$ cat config.mk
export PLATFORM = asap7
export DESIGN_NAME = jpeg_pix_pack
export DESIGN_NICKNAME = d
export VERILOG_FILES = /design/src/rtl/jpeg_pix_pack_pkg.sv /design/src/rtl/jpeg_pix_fifo.sv /design/src/rtl/jpeg_pix_pack.sv
export SDC_FILE = /design/constraint.sdc
export NUM_CORES = 1
export LEC_CHECK = 0
export ABC_AREA = 1
export BUFFER_PORTS_ARGS = -buffer_cell BUFx2_ASAP7_75t_R
export CAP_MARGIN = 20
export CORE_MARGIN = 0.75
export CORE_UTILIZATION = 40
export CORNER = TC
export CTS_CLUSTER_SIZE = 25
export DETAILED_ROUTE_END_ITERATION = 10
export GPL_ROUTABILITY_DRIVEN = 1
export GPL_TIMING_DRIVEN = 0
export PLACE_DENSITY_LB_ADDON = 0.08
export SYNTH_ARGS = -nofsm -noshare
export SYNTH_HDL_FRONTEND = slang
export SYNTH_HIERARCHICAL = 1
export SYNTH_MINIMUM_KEEP_SIZE = 0
export SYNTH_SLANG_ARGS = --single-unit
$ cat constraint.sdc
# times in ps, capacitances in fF
create_clock -name clk -period 1395 [get_ports clk]
set_input_delay 279 -clock clk [delete_from_list [all_inputs] [get_ports clk]]
set_output_delay 279 -clock clk [all_outputs]
set_load 0.5 [all_outputs]
$ cat src/rtl/jpeg_pix_pack_pkg.sv
// Shared types for the JPEG pixel packer: FSM states, FIFO entry layout and RGB565 field positions.
package jpeg_pix_pack_pkg;

    typedef enum logic [1:0] {
        ST_IDLE  = 2'd0,
        ST_RUN   = 2'd1,
        ST_FLUSH = 2'd2
    } state_t;

    // Source bit ranges of the RGB565 fields inside a {r,g,b,8'h00} pixel.
    localparam int R_MSB = 31;
    localparam int R_LSB = 27;
    localparam int G_MSB = 23;
    localparam int G_LSB = 18;
    localparam int B_MSB = 15;
    localparam int B_LSB = 11;

    typedef struct packed {
        logic        first;
        logic        last;
        logic [31:0] data;
    } pix_t;

    localparam int PIX_W = $bits(pix_t);

    function automatic logic [15:0] to_rgb565(input logic [31:0] p);
        return {p[R_MSB:R_LSB], p[G_MSB:G_LSB], p[B_MSB:B_LSB]};
    endfunction

endpackage

$ cat src/rtl/jpeg_pix_fifo.sv
// Synchronous pixel FIFO with a registered occupancy count; a pop in the same cycle frees a slot for a push.
module jpeg_pix_fifo #(
    parameter int  DEPTH = 16,
    parameter int  WIDTH = 34,
    localparam int AW    = $clog2(DEPTH)
) (
    input  logic             clk,
    input  logic             rst,
    input  logic             wr_en,
    input  logic [WIDTH-1:0] wr_data,
    input  logic             rd_en,
    output logic [WIDTH-1:0] rd_data,
    output logic             full,
    output logic             empty,
    output logic [AW:0]      free
);

    logic [WIDTH-1:0] mem [DEPTH];
    logic [AW-1:0]    wr_ptr;
    logic [AW-1:0]    rd_ptr;
    logic [AW:0]      count;
    logic             do_wr;
    logic             do_rd;

    assign do_rd   = rd_en && !empty;
    assign do_wr   = wr_en && (!full || do_rd);
    assign full    = (count == (AW+1)'(DEPTH));
    assign empty   = (count == '0);
    assign free    = (AW+1)'(DEPTH) - count;
    assign rd_data = mem[rd_ptr];

    // NOTE: storage has no reset; only pointers and count need one, and an unreset array maps to plain RAM.
    always_ff @(posedge clk) begin
        if (do_wr) mem[wr_ptr] <= wr_data;
    end

    always_ff @(posedge clk or negedge rst) begin
        if (!rst) begin
            wr_ptr <= '0;
            rd_ptr <= '0;
            count  <= '0;
        end else begin
            if (do_wr) wr_ptr <= wr_ptr + 1'b1;
            if (do_rd) rd_ptr <= rd_ptr + 1'b1;
            case ({do_wr, do_rd})
                2'b10:   count <= count + 1'b1;
                2'b01:   count <= count - 1'b1;
                default: ;
            endcase
        end
    end

endmodule

$ cat src/rtl/jpeg_pix_pack.sv
// Buffers decoder pixels and emits them as a ready/valid word stream with frame markers.
// Define JPEG_RGB565_PACK_EN to pack two RGB565 pixels per word; otherwise pixels pass through 1:1.
module jpeg_pix_pack
    import jpeg_pix_pack_pkg::*;
#(
    parameter int FIFO_DEPTH = 16,
    parameter int CNT_W      = 24
) (
    input  logic             clk,
    input  logic             rst,
    input  logic             pix_we,
    input  logic             pix_begin,
    input  logic             pix_end,
    input  logic [31:0]      pix_data,
    output logic             pix_next,
    output logic             out_valid,
    input  logic             out_ready,
    output logic [31:0]      out_data,
    output logic             out_first,
    output logic             out_last,
    output logic             out_half,
    output logic [CNT_W-1:0] frame_cnt,
    output logic             ovf_err,
    output logic             seq_err
);

    localparam int          AW       = $clog2(FIFO_DEPTH);
    localparam logic [AW:0] FREE_MIN = (AW+1)'(2);

    state_t           state, state_nxt;
    logic             alive_q;
    logic             fifo_full, fifo_empty, pop;
    logic [AW:0]      fifo_free;
    logic [PIX_W-1:0] fifo_rd;
    pix_t             in_pix, head;
    logic [CNT_W-1:0] pix_cnt;
    logic             emit, word_first, word_last, word_half;
    logic [31:0]      word_data;
    logic             cnt_clr, cnt_inc, seq_set;
`ifdef JPEG_RGB565_PACK_EN
    logic [15:0]      half_q, rgb;
    logic             half_v, half_first, hold, hold_clr;

    assign rgb = to_rgb565(head.data);
`endif

    assign in_pix   = '{first: pix_begin, last: pix_end, data: pix_data};
    assign head     = pix_t'(fifo_rd);
    // Two free slots leave room for the pixel already in flight when pix_next drops.
    assign pix_next = alive_q && (fifo_free >= FREE_MIN);

    jpeg_pix_fifo #(.DEPTH(FIFO_DEPTH), .WIDTH(PIX_W)) u_fifo (
        .clk     (clk),
        .rst     (rst),
        .wr_en   (pix_we),
        .wr_data (in_pix),
        .rd_en   (pop),
        .rd_data (fifo_rd),
        .full    (fifo_full),
        .empty   (fifo_empty),
        .free    (fifo_free)
    );

    always_ff @(posedge clk or negedge rst) begin
        if (!rst) state <= ST_IDLE;
        else      state <= state_nxt;
    end

    // NOTE: every output of this block gets a default first, so no path can infer a latch.
    always_comb begin
        state_nxt  = state;
        pop        = 1'b0;
        emit       = 1'b0;
        word_data  = '0;
        word_first = 1'b0;
        word_last  = 1'b0;
        word_half  = 1'b0;
        cnt_clr    = 1'b0;
        cnt_inc    = 1'b0;
        seq_set    = 1'b0;
`ifdef JPEG_RGB565_PACK_EN
        hold       = 1'b0;
        hold_clr   = 1'b0;
`endif
        case (state)
            ST_IDLE, ST_RUN: begin
                // Pop only when the output slot is free, so a held word never changes.
                if (!fifo_empty && (!out_valid || out_ready)) begin
                    pop = 1'b1;
                    if (!head.first && state == ST_IDLE) begin
                        seq_set = 1'b1;
                    end else begin
                        seq_set   = head.first && (state == ST_RUN);
                        cnt_clr   = head.first;
                        cnt_inc   = !head.first;
                        state_nxt = head.last ? ST_FLUSH : ST_RUN;
`ifdef JPEG_RGB565_PACK_EN
                        if (half_v && !head.first) begin
                            emit       = 1'b1;
                            word_data  = {half_q, rgb};
                            word_first = half_first;
                            word_last  = head.last;
                            hold_clr   = 1'b1;
                        end else if (head.last) begin
                            emit       = 1'b1;
                            word_data  = {rgb, 16'h0000};
                            word_first = head.first;
                            word_last  = 1'b1;
                            word_half  = 1'b1;
                            hold_clr   = 1'b1;
                        end else begin
                            hold = 1'b1;
                        end
`else
                        emit       = 1'b1;
                        word_data  = head.data;
                        word_first = head.first;
                        word_last  = head.last;
`endif
                    end
                end
            end
            ST_FLUSH: begin
                if (out_valid && out_ready) state_nxt = ST_IDLE;
            end
            default: state_nxt = ST_IDLE;
        endcase
    end

    always_ff @(posedge clk or negedge rst) begin
        if (!rst) begin
            alive_q   <= 1'b0;
            out_valid <= 1'b0;
            out_data  <= '0;
            out_first <= 1'b0;
            out_last  <= 1'b0;
            out_half  <= 1'b0;
            pix_cnt   <= '0;
            frame_cnt <= '0;
            ovf_err   <= 1'b0;
            seq_err   <= 1'b0;
        end else begin
            alive_q <= 1'b1;
            if (emit) begin
                out_valid <= 1'b1;
                out_data  <= word_data;
                out_first <= word_first;
                out_last  <= word_last;
                out_half  <= word_half;
            end else if (out_ready) begin
                out_valid <= 1'b0;
            end
            if (cnt_clr) begin
                pix_cnt <= CNT_W'(1);
            end else if (cnt_inc && pix_cnt != '1) begin
                pix_cnt <= pix_cnt + 1'b1;
            end
            if (out_valid && out_ready && out_last) frame_cnt <= pix_cnt;
            if (pix_we && fifo_full && !pop)        ovf_err   <= 1'b1;
            if (seq_set)                            seq_err   <= 1'b1;
        end
    end

`ifdef JPEG_RGB565_PACK_EN
    always_ff @(posedge clk or negedge rst) begin
        if (!rst) begin
            half_q     <= '0;
            half_v     <= 1'b0;
            half_first <= 1'b0;
        end else if (hold) begin
            half_q     <= rgb;
            half_v     <= 1'b1;
            half_first <= head.first;
        end else if (hold_clr) begin
            half_v     <= 1'b0;
        end
    end
`endif

endmodule
==> results.txt, run 1 <==
- Along the worst hold path, the cell count comes to 1.
- Area growth, synth to finish: 7.48%
- Minimum setup slack among reg-to-reg paths: 790 ps
- Entering global routing, the biggest net connects 45 pins.
- Wirelength per Cell: 3.38 um
- TritonCTS clock tree: done
- Clock period minus final worst setup slack: 636 ps
- Total Routing Usage GR: 12.5%
- Summed negative setup slack over all endpoints: 0 ps
* Maximum operating frequency: about 1600 MHz
- Nature of the critical path endpoint: output pin
* R2R Path End: pix_cnt[21]
* Clock-pin slew reported for the worst setup and hold paths after clock tree synthesis: about 16 ps
- In this run the vertical extent of the chip is around 36 um.
- Most common cell after layout, fill and taps aside: NOR2x1
* Most frequent cells in the layout: NOR2x1, AOI21x1, DFFHQNx1, AO21x1, BUFx2
- Area taken by multi-input logic gates: between 200 and 250 um^2
- Of all nets on the critical path, the largest fanout is 5.
* Std-Cell Core Area: between 1000 and 1500 um^2
- Die area: 1280 um^2
- In this run the deepest clock path goes through 3 buffers.
* Number of nets in the layout: 3672
* Number of buffers added to fix hold violations after cts: 0
* Post-Synthesis Cell Area: between 400 and 500 um^2
* Crit Reg-Reg Startpoint: u_fifo/rd_ptr[0]
* Global-route wire length before repair: roughly 19000 um
- Hold Path Sink: u_fifo/mem[13][18]
* Clk Tree Root Cell: BUFx8
- At the pin with the least slew margin, the transition time is about 130 ps.
- WHS: between 50 and 60 ps
* Max Cap Violations: 0
- Detailed-route vias per instance: 7.96
* Source-to-sink clock delay at the later pin of the worst-skew pair: around 100 ps
* Max transition margin: 60.7%
- Diode count: 0
* Total overflow reported by the global router: 0
- Horizontal die dimension: ~36 um
* PortBufs: 66
- The final critical path takes up a little under half of the cycle.
- In the routed design, unresolved DRC markers number 0.
* Detailed Route Iter0 Violations: between 400 and 500
* # H-tree levels: 2
* DPL Wire Length: around 11000 um
* Drt total wl: around 13000 um
* Setup repair bufs after CTS: 0
* Run status: completed
- Vias in the first global route: ~28000
- At the placement stage, the worst setup path has a slack of approximately 660 ps.
* Static Leakage: 413 nW
* Initial core utilization: around two fifths
- about 100 I/O pins were placed.
- The first detailed-routing pass took 6 iterations.
- Worst EP required: 1116 ps
- Once routing completed, OpenROAD measured the worst setup slack at 759 ps.
- Setup violations remaining at the end of the flow were counted as 0.
* Sequential cell area in the final layout: just under 200 um^2
* Total power density per cell area: ~5900 nW/um^2
- STA puts the critical path data arrival time at 357 ps.
- Number of hold violations in the final report: 0
- The clock drives 645 sinks.
* Clock buffer count from CTS: 38
* Hold Path Origin: u_fifo/mem[13][18]
- Average instance area after synthesis: 0.137 um^2
- Unrepaired setup endpoints after global routing: false
- Yosys synthesis warning count: 33
- Gates resized during post-CTS repair numbered 0.
* Number of rows in the core area: around 130
- For the final database, setup skew stands at 9.92 ps.
- The cell count after synthesis came out at 3424.
* Element type at the critical path start: register
- Across the VDD grid, the largest voltage drop is 1.55 mV.
* Final count of pins violating max slew: 0
* Number of nets still failing antenna checks after routing: 0
- The tightest min-delay check is of the reg -> reg type.
- Filler cell count: approximately 5700
- The critical path in this run is classified as reg -> out.
- The routed layout has ~32000 vias.
- Of the cells placed in the final design, the portion with a size suffix greater than 1 is roughly a fifth.
- The number of cells on the worst reg-to-reg path is 15.
- The congestion estimate from routability-driven global placement came to between 0.6 and 0.7.
## area by class of cell
class	instances	area share, %
repair buffers	68	1.13
flip-flops and latches	645	39.1
well taps	316	1.83
tie cells	103	0.895
inverters	231	2.03
plain buffers	299	5.88
clock inverters	10	0.174
clock buffers	59	2.96
multi-input cells	2246	46.0
## report_power, final
group	switching, mW	internal [mW]	leakage [nW]	total, mW
registers	0.183	0.990	139	1.17
logic	0.819	0.568	249	1.39
clock network	0.203	0.225	23.9	0.428
## through the flow
stage	utilization, %	instance area, um^2	instances	power [mW]
after CTS	43.3	503	3977	3.00
after detailed placement	41.9	487	3908	2.58
after global routing	43.3	503	3977	3.08
after global placement	41.8	487	3906	2.56
after floorplan	-	473	3524	2.29
final	43.3	503	3977	2.99
## state kept, by name (all words and copies together), names as in the netlist, 2 cells and up
name / cells
u_fifo/wr_ptr: 4
u_fifo/rd_ptr: 4
pix_cnt: 24
out_data: 32
u_fifo/count: 5
frame_cnt: 24
u_fifo/mem: 544
state: 2
## worst max path at each step
stage,start,endpoint,slack [ps]
floorplan,out_ready,u_fifo/count[3],738
global placement,out_ready,u_fifo/count[3],672
detailed placement,out_ready,u_fifo/count[3],661
CTS,u_fifo/count[0],pix_next,748
global route,u_fifo/count[0],pix_next,743
finish,u_fifo/count[0],pix_next,759
## per-layer routing
| metal | track usage (%) | vias to the layer above | wire (um) |
|---|---|---|---|
| M7 | 0 | - | 0 |
| M6 | 0 | 0 | 3 |
| M5 | 2.02 | 2 | 282 |
| M4 | 1.92 | 186 | 903 |
| M3 | 27.0 | 1549 | 6800 |
| M2 | 29.7 | 18500 | 5450 |
| M1 | - | 11500 | - |
## critical path, cell delays in order, from the launching register on
cell	delay (ps)
DFFASRHQNx1	81
NAND2x2	39
NOR2x1	33
XOR2x2	35
OR3x1	27
OA21x2	24
BUFx2	18
(Power assumes the default switching activity.)
==> run 2, diff against run 1 <==
Clock period 1395 ps to 576 ps, I/O delays scaled along.
==> results.txt, run 2 (same netlist as run 1, synthesis figures left out) <==
* Data arrival time of the critical path: 639 ps (+283 ps)
- Number of buffers added to fix hold violations after cts: 0 (unchanged)
- Die area: 1280 um^2 (unchanged)
- The via total after detailed routing is 31600 (-0.12%).
* Leading registers by flop count: u_fifo/mem (544), out_data (32)
* Total Routing Usage GR: 12.6% (about the same)
- The number of placement rows was 126 (unchanged).
* Drt pass-1 iters: 6 (unchanged)
* Setup CP Type: reg -> reg
* Diode count: 0 (unchanged)
- Nature of the critical path endpoint: register
- Clock sink count: 645 (unchanged)
- Maximum operating frequency: 1780 MHz
- The maximum vdd drop came to 3.76 mV (+140%).
* Wl on M2: 5470 um (+0.46%)
- Drt total wl: 13400 um (about the same)
* DPL Wire Length: 10700 um (unchanged)
- Proportion of layout cells with a drive suffix above 1: 19.1% (+0.17 points)
- Source-to-sink clock delay at the later pin of the worst-skew pair: 100 ps (about the same)
- The worst setup path is launched from a register.
* Max transition margin: 60.6% (-0.088 points)
- The final number of max-transition violations was 0 (unchanged).
* Run status: completed
- Number of hold violations in the final report: 0 (unchanged)
- Initial core utilization: 40.3% (unchanged)
- Horizontal die dimension: 35.7 um (unchanged)
- CTS Buffer Depth: 3 (unchanged)
- Sum of M4 wire segment lengths after detailed routing: 883 um (-2.2%)
* Number of setup violations in the final report: 0 (unchanged)
- Clock-pin slew reported for the worst setup and hold paths after clock tree synthesis: 16 ps (about the same)
- The placeable core region was 1160 um^2 (unchanged).
- The DRC violation total after the first TritonRoute iteration is 384 (-7.5%).
- Total overflow reported by the global router: 0 (unchanged)
- Register bank with the most flops: u_fifo/mem
- Total power density per cell area: 14400 nW/um^2 (+140%)
* Most frequent cells in the layout: NOR2x1, AOI21x1, DFFHQNx1, AO21x1, BUFx2
* Summed negative setup slack over all endpoints: 0 ps (unchanged)
- The amount of wire on M3 after detailed routing came to 6790 um (-0.12%).
- TritonCTS clock tree: done
- The H-tree depth is 2 (unchanged).
- Area growth, synth to finish: 7.61%
* Static Leakage: 414 nW (+0.25%)
- Clk Tree Root Cell: BUFx8
- Number of flip-flops in the largest register: 544 (unchanged)
* Worst-margin pin slew: 126 ps (+0.281 ps)
- Count of unresolved DRC violations after routing: 0 (unchanged)
- Final critical-path share of the clock period: 97.3%
- Global-route wire length before repair: 18800 um (about the same)
* Unrepaired setup endpoints after global routing: false
- The height of the chip was 35.7 um (unchanged).
* Largest net degree at the start of global routing: 45 (unchanged)
- The count of nets left with antenna violations after detail routing came to 0 (unchanged).
- The critical path data required time was 655 ps (-461 ps).
- Num ports: 101 (unchanged)
- Subtracting the final worst setup slack from the clock period gives about 560 ps.
* WHS: 17.6 ps (-34.1 ps)
- The count of maximum capacitance violations is 0 (unchanged).
- The average via count per standard cell was 7.94 (-0.25%).
- Hold/Removal Path Class: in -> async
- Vias in the first global route: 28100 (+0.011%)
- The library cell used most frequently in the layout, excluding fill and tap cells, is NOR2x1.
- The final setup skew came to 9.95 ps (+0.0299 ps).
* Clock buffer count from CTS: 38 (unchanged)
- Number of nets in the layout: 3677 (+0.14%)
- Maximum fanout along the worst path: 10 (+5)
- The total power of the final layout was 7.26 mW (+140%).
* Wirelength per Cell: 3.37 um (-0.17%)
- The weighted congestion reported at the end of routability-driven placement came to 0.610 (unchanged).
- The total of buffers placed on input and output ports came to 66 (unchanged).
-- run 2: cell types whose count changed in the layout (fill, tap and decap cells not counted), sizes merged --
cell / previous run / this run
BUF: 426 / 431
-- run 2: cell type report --
class	count	area, um^2
fill	5730	659
multi-input combinational	2246	231
sequential	645	197
buffer	298	29.6
clock buffer	59	14.9
inverter	231	10.2
tap	316	9.21
timing repair buffer	74	6.23
tie	103	4.51
clock inverter	10	0.875
-- run 2: metal layers --
| layer | global-route usage (%) | part of all wire, % | up-vias |
|---|---|---|---|
| M3 | 27.0 | 51 | 1480 |
| M5 | 2.02 | 2.1 | 0 |
| M2 | 29.7 | 41 | 18500 |
| M6 | 0 | 0 | 0 |
| M7 | 0 | 0 | - |
| M1 | - | - | 11500 |
| M4 | 1.92 | 6.6 | 188 |
-- run 2: per-stage QoR --
stage	setup slack [ps]	std cells	util [%]	cell area, um^2
after floorplan	51.3	3524	-	473
after global placement	-21.9	3906	41.8	487
after detailed placement	-18.0	3908	41.9	487
after CTS	1.04	3978	43.3	503
after global routing	0.756	3982	43.3	504
final	15.7	3982	43.3	504
-- run 2: path summary, 6_finish.rpt --
check	from	endpoint	slack, ps	cells after the start
setup reg to reg	u_fifo/rd_ptr[0]	pix_cnt[21]	16	15
setup / recovery	u_fifo/rd_ptr[0]	pix_cnt[21]	16	15
min in group clk	out_ready	out_valid	46	3
max in group asynchronous	rst	frame_cnt[7]	430	3
hold / removal	rst	out_data[30]	18	1
hold reg to reg	u_fifo/mem[13][18]	u_fifo/mem[13][18]	52	1
-- run 2: what timing repair did --
item | CTS | global route
setup buffers | 1 | 5
resized for setup | 4 | 4
pin swaps | 0 | 1
endpoints found under the setup margin | 59 | 57
-- run 2: worst max-delay path, cell delays in order (launching register included) --
cell and delay (ps):
DFFASRHQNx1 70, BUFx2 37, INVx2 34, BUFx3 43
BUFx3 43, BUFx2 46, AO21x1 33, AO21x1 24
OAI21x1 16, INVx1 22, AND3x1 33, AND2x2 25
OAI21x1 25, NAND2x2 38, INVx3 22, OAI21x1 16
-- run 2: where the power goes --
part / switching [mW] / internal [mW]
Combinational: 1.99 / 1.39
Clock: 0.492 / 0.545
Sequential: 0.444 / 2.40
Total: 2.92 / 4.33
